===== src/rtl/hand_clk_gen.sv =====
// hand_clk_gen: manual single-step CPU clock. The raw pushbutton is
// synchronized, debounced on tick_en, and each accepted press (plus
// optional auto-repeat while held) yields one fixed-width hand_clk pulse.
module hand_clk_gen #(
  parameter int unsigned DEBOUNCE_CNT = 4,
  parameter int unsigned HOLD_CNT     = 64,
  parameter int unsigned REPEAT_CNT   = 16,
  parameter int unsigned HIGH_TICKS   = 4
) (
  input  logic        clk,
  input  logic        rst,
  input  logic        tick_en,
  input  logic        btn_raw,
  input  logic        repeat_en,
  output logic        hand_clk,
  output logic        step_pulse,
  output logic        btn_stable,
  output logic [15:0] step_count
);

  localparam int unsigned DB_W  = (DEBOUNCE_CNT > 1) ? $clog2(DEBOUNCE_CNT) : 1;
  localparam int unsigned T_MAX = (HOLD_CNT > REPEAT_CNT) ? HOLD_CNT : REPEAT_CNT;
  localparam int unsigned T_W   = $clog2(T_MAX + 1);
  localparam int unsigned H_W   = (HIGH_TICKS > 1) ? $clog2(HIGH_TICKS) : 1;

  generate
    if (REPEAT_CNT <= HIGH_TICKS) begin : g_bad_repeat
      $error("hand_clk_gen: REPEAT_CNT must be greater than HIGH_TICKS");
    end
    if (DEBOUNCE_CNT == 0 || HOLD_CNT == 0 || HIGH_TICKS == 0) begin : g_bad_zero
      $error("hand_clk_gen: DEBOUNCE_CNT, HOLD_CNT and HIGH_TICKS must be non-zero");
    end
  endgenerate

  typedef enum logic [1:0] {
    ST_IDLE,
    ST_HOLD,
    ST_REPEAT
  } state_e;

  // Synchronizer
  logic sync1_q, sync2_q;
  logic btn_sync;

  // Debouncer
  logic            btn_stable_q, btn_stable_d;
  logic            btn_prev_q;
  logic [DB_W-1:0] db_cnt_q, db_cnt_d;
  logic            btn_rise;

  // Step FSM
  state_e         state_q, state_d;
  logic [T_W-1:0] t_cnt_q, t_cnt_d;
  logic [T_W-1:0] t_inc, t_hold_nx;
  logic           hold_expire, repeat_expire;
  logic           step_req;

  // Pulse generator
  logic            hand_clk_q, hand_clk_d;
  logic            step_pulse_q, step_pulse_d;
  logic [H_W-1:0]  h_cnt_q, h_cnt_d;
  logic [15:0]     step_count_q, step_count_d;

  // Two-flop synchronizer for the asynchronous button
  always_ff @(posedge clk or posedge rst) begin
    if (rst) begin
      sync1_q <= 1'b0;
      sync2_q <= 1'b0;
    end else begin
      sync1_q <= btn_raw;
      sync2_q <= sync1_q;
    end
  end

  assign btn_sync = sync2_q;

  // Debounce: accept a new level after DEBOUNCE_CNT consecutive mismatching ticks
  always_comb begin
    db_cnt_d     = db_cnt_q;
    btn_stable_d = btn_stable_q;
    if (btn_sync == btn_stable_q) begin
      db_cnt_d = '0;
    end else if (tick_en) begin
      if (db_cnt_q == DB_W'(DEBOUNCE_CNT - 1)) begin
        btn_stable_d = btn_sync;
        db_cnt_d     = '0;
      end else begin
        db_cnt_d = db_cnt_q + 1'b1;
      end
    end
  end

  // Debouncer state and edge-detect history
  always_ff @(posedge clk or posedge rst) begin
    if (rst) begin
      btn_stable_q <= 1'b0;
      btn_prev_q   <= 1'b0;
      db_cnt_q     <= '0;
    end else begin
      btn_stable_q <= btn_stable_d;
      btn_prev_q   <= btn_stable_q;
      db_cnt_q     <= db_cnt_d;
    end
  end

  assign btn_rise = btn_stable_q & ~btn_prev_q;

  // Release is judged on the debouncer's next value, so a release accepted
  // on the same tick as a hold/repeat expiry suppresses that step.
  assign t_inc         = t_cnt_q + T_W'(1);
  assign t_hold_nx     = (t_cnt_q == T_W'(HOLD_CNT)) ? t_cnt_q : t_inc;
  assign hold_expire   = btn_stable_d & repeat_en & tick_en & (t_hold_nx == T_W'(HOLD_CNT));
  assign repeat_expire = btn_stable_d & repeat_en & tick_en & (t_inc == T_W'(REPEAT_CNT));

  // FSM state register and tick counter
  always_ff @(posedge clk or posedge rst) begin
    if (rst) begin
      state_q <= ST_IDLE;
      t_cnt_q <= '0;
    end else begin
      state_q <= state_d;
      t_cnt_q <= t_cnt_d;
    end
  end

  // FSM next-state and tick counter update
  always_comb begin
    state_d = state_q;
    t_cnt_d = t_cnt_q;
    case (state_q)
      ST_IDLE: begin
        if (btn_rise) begin
          state_d = ST_HOLD;
          t_cnt_d = '0;
        end
      end
      ST_HOLD: begin
        if (!btn_stable_d) begin
          state_d = ST_IDLE;
          t_cnt_d = '0;
        end else if (hold_expire) begin
          state_d = ST_REPEAT;
          t_cnt_d = '0;
        end else if (tick_en) begin
          t_cnt_d = t_hold_nx;
        end
      end
      ST_REPEAT: begin
        if (!btn_stable_d || !repeat_en) begin
          state_d = ST_IDLE;
          t_cnt_d = '0;
        end else if (repeat_expire) begin
          t_cnt_d = '0;
        end else if (tick_en) begin
          t_cnt_d = t_inc;
        end
      end
      default: begin
        state_d = ST_IDLE;
        t_cnt_d = '0;
      end
    endcase
  end

  // FSM output: one-clk step request
  always_comb begin
    step_req = 1'b0;
    case (state_q)
      ST_IDLE:   step_req = btn_rise;
      ST_HOLD:   step_req = hold_expire;
      ST_REPEAT: step_req = repeat_expire;
      default:   step_req = 1'b0;
    endcase
  end

  // Pulse generator: a request while hand_clk is high is dropped
  always_comb begin
    hand_clk_d   = hand_clk_q;
    h_cnt_d      = h_cnt_q;
    step_pulse_d = 1'b0;
    step_count_d = step_count_q;
    if (hand_clk_q) begin
      if (tick_en) begin
        if (h_cnt_q == H_W'(HIGH_TICKS - 1)) begin
          hand_clk_d = 1'b0;
          h_cnt_d    = '0;
        end else begin
          h_cnt_d = h_cnt_q + 1'b1;
        end
      end
    end else if (step_req) begin
      hand_clk_d   = 1'b1;
      h_cnt_d      = '0;
      step_pulse_d = 1'b1;
      step_count_d = step_count_q + 16'd1;
    end
  end

  // Pulse generator registers and step counter
  always_ff @(posedge clk or posedge rst) begin
    if (rst) begin
      hand_clk_q   <= 1'b0;
      h_cnt_q      <= '0;
      step_pulse_q <= 1'b0;
      step_count_q <= '0;
    end else begin
      hand_clk_q   <= hand_clk_d;
      h_cnt_q      <= h_cnt_d;
      step_pulse_q <= step_pulse_d;
      step_count_q <= step_count_d;
    end
  end

  assign hand_clk   = hand_clk_q;
  assign step_pulse = step_pulse_q;
  assign btn_stable = btn_stable_q;
  assign step_count = step_count_q;

endmodule


===== config.mk =====
export PLATFORM = asap7
export DESIGN_NAME = hand_clk_gen
export DESIGN_NICKNAME = d
export VERILOG_FILES = /design/src/rtl/hand_clk_gen.sv
export SDC_FILE = /design/constraint.sdc
export NUM_CORES = 1
export LEC_CHECK = 0
export BUFFER_PORTS_ARGS = -buffer_cell BUFx4_ASAP7_75t_R
export CORE_ASPECT_RATIO = 0.5
export CORE_UTILIZATION = 35
export CORNER = TC
export DETAILED_ROUTE_END_ITERATION = 6
export GPL_TIMING_DRIVEN = 0
export SLEW_MARGIN = 30
export SYNTH_ARGS = -nofsm -noshare
export SYNTH_HDL_FRONTEND = slang
export SYNTH_SLANG_ARGS = --single-unit

===== constraint.sdc =====
# times in ps, capacitances in fF
create_clock -name clk -period 335 [get_ports clk]
set_input_delay 83.75 -clock clk [delete_from_list [all_inputs] [get_ports clk]]
set_output_delay 83.75 -clock clk [all_outputs]
set_load 1 [all_outputs]

==> impl_metrics.ini, run 1 <==
[clock_tree]
cts_root_buf = BUFx4
clock_latency_ps = 56
clock-sinks = 35
cts_tree = done
cts_buffers = 5
clk_pin_slew_ps = 25
ctsHoldBuffers = 0
clockBufferDepth = 2
htreeDepth = 2

[timing]
period_share_pct = 98.9
rsz0062_at_grt = yes
hold_violations = 0
max_freq_mhz = 3020
finalClockSkew_ps = 3.98
slew_viol_final = 0
worst_pin_slew_ps = 151
slew-limit-headroom_pct = 52.9
min_period_ps = 331
setup_violations = 0

[hold_path]
hold_path_class = in2reg
worstHoldStart = btn_raw

[layout]
n_fill_cell = 405
layout_common_cells = DFFASRHQNx1, TIEHIx1, INVx1
antenna_cells = 0
area_growth_pct = 24.8
nets = 268
instances_no_fill = 310
drive_gt1_share_pct = 32.2

[global_route]
grt_max_degree = 36
grt_overflow = 0
grtUsageTotal_pct = 5.17
grt_pass1_wl_um = 825
grt_pass1_vias = 1855

[setup_path]
r2r_start = t_cnt_q[3]$_DFFE_PP0P_
cp-end-kind = flop
path_class = reg2reg
crit_path_start = t_cnt_q[3]$_DFFE_PP0P_
required_ps = 375
path_max_fanout = 10
crit_arrival_ps = 372
startpoint_type = flop

[floorplanning]
chipWidth_um = 14.8
core_um2 = 78.8
dieArea_um2 = 124
initial_core_util_pct = 36.2
rows = 23
die_h_um = 8.38
ios = 24

[status]
outcome = finished clean

[synth]
netlist_instances = 188
avgSynthCellArea_um2 = 0.152
syn_area_um2 = 28.5
yosysWarnings = 1
synth_cell_types = 30
ys_ff_latch = 35
ys_seq_area_share_pct = 46.6

[place]
place_congestion = 0.561
placed_cells = 291
post-dp-hpwl_um = 352
io_buffers = 23

[job]
maxCapViolations = 0

[routing]
wl_um = 488
drc = 0
vias = 1940
drt_iter0_drc = 15
first_pass_iters = 2
vias_per_cell = 6.26
drtAntennaViolNets = 0
wl_per_cell_um = 1.57

[power_and_ir_drop]
cellPowerDensity_mw_per_mm2 = 16400
p_leak_nw = 27.2
p_total_uw = 581
vdd_drop_max_mv = 4.53
[what timing repair did]
| action | in CTS | in global routing |
|---|---|---|
| setup buffers | 6 | 5 |
| endpoints found under the setup margin | 9 | 9 |
| pin swaps | 1 | 0 |
| hold endpoints to repair | 0 | 0 |
| gates resized for setup | 0 | 1 |
[sequential cells by signal, indices dropped and copies added, names as in the netlist, 2 cells and up]
signal and count:
db_cnt_q 2, step_count 16, h_cnt_q 2, state_q 2, t_cnt_q 7
[power breakdown]
part	internal, mW	switching, mW
clock	0.0423	0.0461
sequential	0.171	0.0445
combinational	0.153	0.124
[critical path: stages, from the launching register on]
cell and delay [ps]:
DFFASRHQNx1 75, OR5x2 69, NOR3x2 18, OA211x2 31, OR3x1 20, BUFx6f 22, BUFx12f 20, AND4x1 34
XNOR2x1 23
[logic make-up after synthesis]
kind of cell	share of synthesized area (%)
xor+xnor	12.8
simple gates	23.3
flops	46.6
compound gates	9.72
other cells	0.154
buf+inv	7.37
[synthesized netlist by cell type]
| master | count | area [um2] |
|---|---|---|
| OA21x2 | 4 | 0.408 |
| INVx1 | 34 | 1.49 |
| OA211x2 | 5 | 0.583 |
| TIEHIx1 | 1 | 0.0437 |
| NOR2x1 | 9 | 0.787 |
| AND3x1 | 13 | 1.14 |
| AND2x2 | 7 | 0.612 |
| BUFx2 | 2 | 0.146 |
| AND5x1 | 4 | 0.467 |
| OAI21x1 | 4 | 0.467 |
| OR5x1 | 1 | 0.117 |
| BUFx12f | 1 | 0.262 |
| XNOR2x2 | 10 | 1.60 |
| AO21x1 | 7 | 0.612 |
| AO32x1 | 4 | 0.467 |
| OR5x2 | 1 | 0.131 |
| AND4x1 | 13 | 1.33 |
| AND2x4 | 1 | 0.146 |
| NAND2x1 | 1 | 0.0875 |
| DFFASRHQNx1 | 35 | 13.3 |
| XOR2x2 | 3 | 0.481 |
| INVx2 | 1 | 0.0583 |
| BUFx6f | 1 | 0.146 |
| XNOR2x1 | 9 | 1.57 |
| OR4x1 | 6 | 0.612 |
| OR3x1 | 4 | 0.350 |
| NOR3x2 | 1 | 0.292 |
| AO31x2 | 1 | 0.233 |
| OR2x2 | 3 | 0.262 |
| NAND3x1 | 2 | 0.321 |
[worst paths after layout]
path	end	slack [ps]	cells past startpoint
max in group asynchronous	db_cnt_q[1]$_DFFE_PP0P_	237	2
max reg2reg	step_count[9]$_DFFE_PP0P_	4	8
min in group asynchronous	step_count[14]$_DFFE_PP0P_	66	2
max	step_count[9]$_DFFE_PP0P_	4	8
min	sync1_q$_DFF_PP0_	34	1
min reg2reg	btn_sync$_DFF_PP0_	46	1
[per-stage QoR]
| step | util [%] | TNS (ps) | hold slack (ps) | setup WS [ps] | area [um2] |
|---|---|---|---|---|---|
| final | 45.1 | 0 | 34.3 | 3.84 | 35.5 |
| after global routing | 45.1 | -3.81 | 31.9 | -3.67 | 35.5 |
| after CTS | 44.5 | 0 | 33.6 | 0.315 | 35.1 |
| after detailed placement | 42.7 | -333 | 47.0 | -34.4 | 33.7 |
| after global placement | 42.7 | -316 | 46.7 | -33.6 | 33.7 |
| after floorplan | - | 0 | 46.6 | 0.931 | 30.0 |
[metal layers]
metal | up-vias | wire (um) | global-route usage [%] | share of wire (%)
M7 | - | 0 | 0 | 0
M4 | 21 | 32 | 1.49 | 6.6
M5 | 0 | 23 | 1.95 | 4.7
M1 | 738 | - | - | -
M3 | 81 | 237 | 10.3 | 49
M6 | 0 | 0 | 0 | 0
M2 | 1100 | 194 | 11.6 | 40
[final cells by class]
cell class,count,area (um2),area share [%]
plain buffers,4,0.554,1.56
clock buffers,6,0.714,2.01
clock inverters,2,0.175,0.492
inverters,35,1.57,4.43
multi-input cells,113,13.1,36.8
flip-flops and latches,35,13.3,37.3
well taps,46,1.34,3.77
tie cells,35,1.53,4.31
repair buffers,34,3.31,9.31
Note: power is estimated with default switching activity, not from simulation.
==> inputs of run 2 (changes only) <==
--- a/config.mk
+++ b/config.mk
@@ -6,11 +6,14 @@
 export NUM_CORES = 1
 export LEC_CHECK = 0
 export BUFFER_PORTS_ARGS = -buffer_cell BUFx4_ASAP7_75t_R
+export CELL_PAD_IN_SITES_DETAIL_PLACEMENT = 1
+export CELL_PAD_IN_SITES_GLOBAL_PLACEMENT = 1
 export CORE_ASPECT_RATIO = 0.5
 export CORE_UTILIZATION = 35
 export CORNER = TC
 export DETAILED_ROUTE_END_ITERATION = 6
 export GPL_TIMING_DRIVEN = 0
+export PLACE_DENSITY_LB_ADDON = 0.1
 export SLEW_MARGIN = 30
 export SYNTH_ARGS = -nofsm -noshare
 export SYNTH_HDL_FRONTEND = slang
==> impl_metrics.ini, run 2 (synthesized netlist as in run 1, its figures left out) <==
[layout]
drive_gt1_share_pct = 33.6
nets = 269
area_growth_pct = 26.8
largest_reg_flops = 16
final_area_um2 = 36.1
fin_util_pct = 45.8
instances_no_fill = 311
layout_common_cells = DFFASRHQNx1, TIEHIx1, INVx1
antenna_cells = 0

[global_route]
grt_pass1_wl_um = 877
grt_overflow = 0
grt_max_degree = 36
grtUsageTotal_pct = 5.70
grt_pass1_vias = 1811

[clock_tree]
clk_pin_slew_ps = 24
clock-sinks = 35
cts_root_buf = BUFx4
htreeDepth = 2
clockBufferDepth = 2
ctsHoldBuffers = 0
cts_tree = done
clock_latency_ps = 56
cts_buffers = 5

[timing]
setup_violations = 1
min_period_ps = 339
finalClockSkew_ps = 3.47
worst_slack_ps = -4.19
slew-limit-headroom_pct = 50.7
worst_hold_slack_ps = 33.8
fin_setup_tns_ps = -4.19
max_freq_mhz = 2950
rsz0062_at_grt = yes
slew_viol_final = 0
hold_violations = 0
period_share_pct = 101
worst_pin_slew_ps = 158

[routing]
vias = 1936
drt_iter0_drc = 48
vias_per_cell = 6.23
wl_per_cell_um = 1.77
drtAntennaViolNets = 0
drc = 0
first_pass_iters = 3
wl_um = 551

[floorplanning]
ios = 24
rows = 23
dieArea_um2 = 124
initial_core_util_pct = 36.2
core_um2 = 78.8
die_h_um = 8.38
chipWidth_um = 14.8

[setup_path]
rrSetupSlack_ps = -4
crit_arrival_ps = 380
critPathMaxStageDelay_ps = 80
cp_slowest_cell = DFFASRHQNx1
cp_cell_sequence = OR2x2, OA211x2, OA211x2, OR3x1, BUFx6f, BUFx6f, AND5x1, XNOR2x2
startpoint_type = flop
path_max_fanout = 6
cp-end-kind = flop
crit_family = simple AND/OR/NAND/NOR gates
cp_num_buf_inv = 2
required_ps = 376
path_class = reg2reg

[place]
preCtsSetupSlack_ps = -37.9
post-dp-hpwl_um = 381
dpl_cell_area_um2 = 33.7
io_buffers = 23
placed_cells = 291
place_congestion = 0.544

[status]
violations = negative setup slack
outcome = finished, violations left

[hold_path]
hold_path_class = in2reg

[power_and_ir_drop]
vdd_drop_max_mv = 4.95
p_total_uw = 603
p_leak_nw = 27.7
cellPowerDensity_mw_per_mm2 = 16700

[job]
maxCapViolations = 0
-- run 2: cell count changes in the layout (fill, tap and decap cells not counted) --
cell,previous run,this run
BUFx6f,1,2
INVx2,3,2
AND3x1,13,9
BUFx2,2,3
INVx4,2,1
INVx1,32,33
AND3x4,0,4
-- run 2: path summary, 6_finish.rpt --
kind,cells past startpoint,from,endpoint
worst min-delay path,1,btn_raw,sync1_q$_DFF_PP0_
max in group asynchronous,2,rst,step_pulse$_DFF_PP0_
worst max-delay path,8,db_cnt_q[1]$_DFFE_PP0P_,step_count[10]$_DFFE_PP0P_
min in group asynchronous,2,rst,step_count[14]$_DFFE_PP0P_
worst max register to register,8,db_cnt_q[1]$_DFFE_PP0P_,step_count[10]$_DFFE_PP0P_
worst min register to register,1,sync1_q$_DFF_PP0_,btn_sync$_DFF_PP0_
-- run 2: layout make-up --
class | instances | area, um2
Tie cell | 35 | 1.53
Multi-Input combinational cell | 113 | 13.5
Tap cell | 46 | 1.34
Clock buffer | 7 | 0.787
Clock inverter | 1 | 0.0875
Buffer | 4 | 0.554
Sequential cell | 35 | 13.3
Inverter | 35 | 1.56
Timing Repair Buffer | 35 | 3.46
Fill cell | 495 | 42.7
-- run 2: routing by layer --
layer | track usage [%] | wire length [um] | part of all wire (%)
M2 | 12.9 | 235 | 43
M3 | 11.1 | 263 | 48
M4 | 2.42 | 35 | 6.4
M5 | 1.49 | 16 | 2.9
M6 | 0 | 0 | 0
M7 | 0 | 0 | 0
-- run 2: worst reg2reg max path, stage by stage (launching register included) --
cell and delay, ps:
DFFASRHQNx1 80, OR2x2 32, OA211x2 38, OA211x2 43
OR3x1 34, BUFx6f 23, BUFx6f 20, AND5x1 25
XNOR2x2 29
-- run 2: where the power goes --
group	switching (mW)	internal (mW)
Sequential	0.0449	0.172
Combinational	0.133	0.164
Clock	0.0455	0.0438
-- run 2: what timing repair did --
item                       4_1_cts  5_1_grt
pin swaps                        2        8
cloned                           0        0
hold endpoints to repair         0        0
resized for setup                0        7
setup endpoints to repair       11        9
setup buffers                    5        7
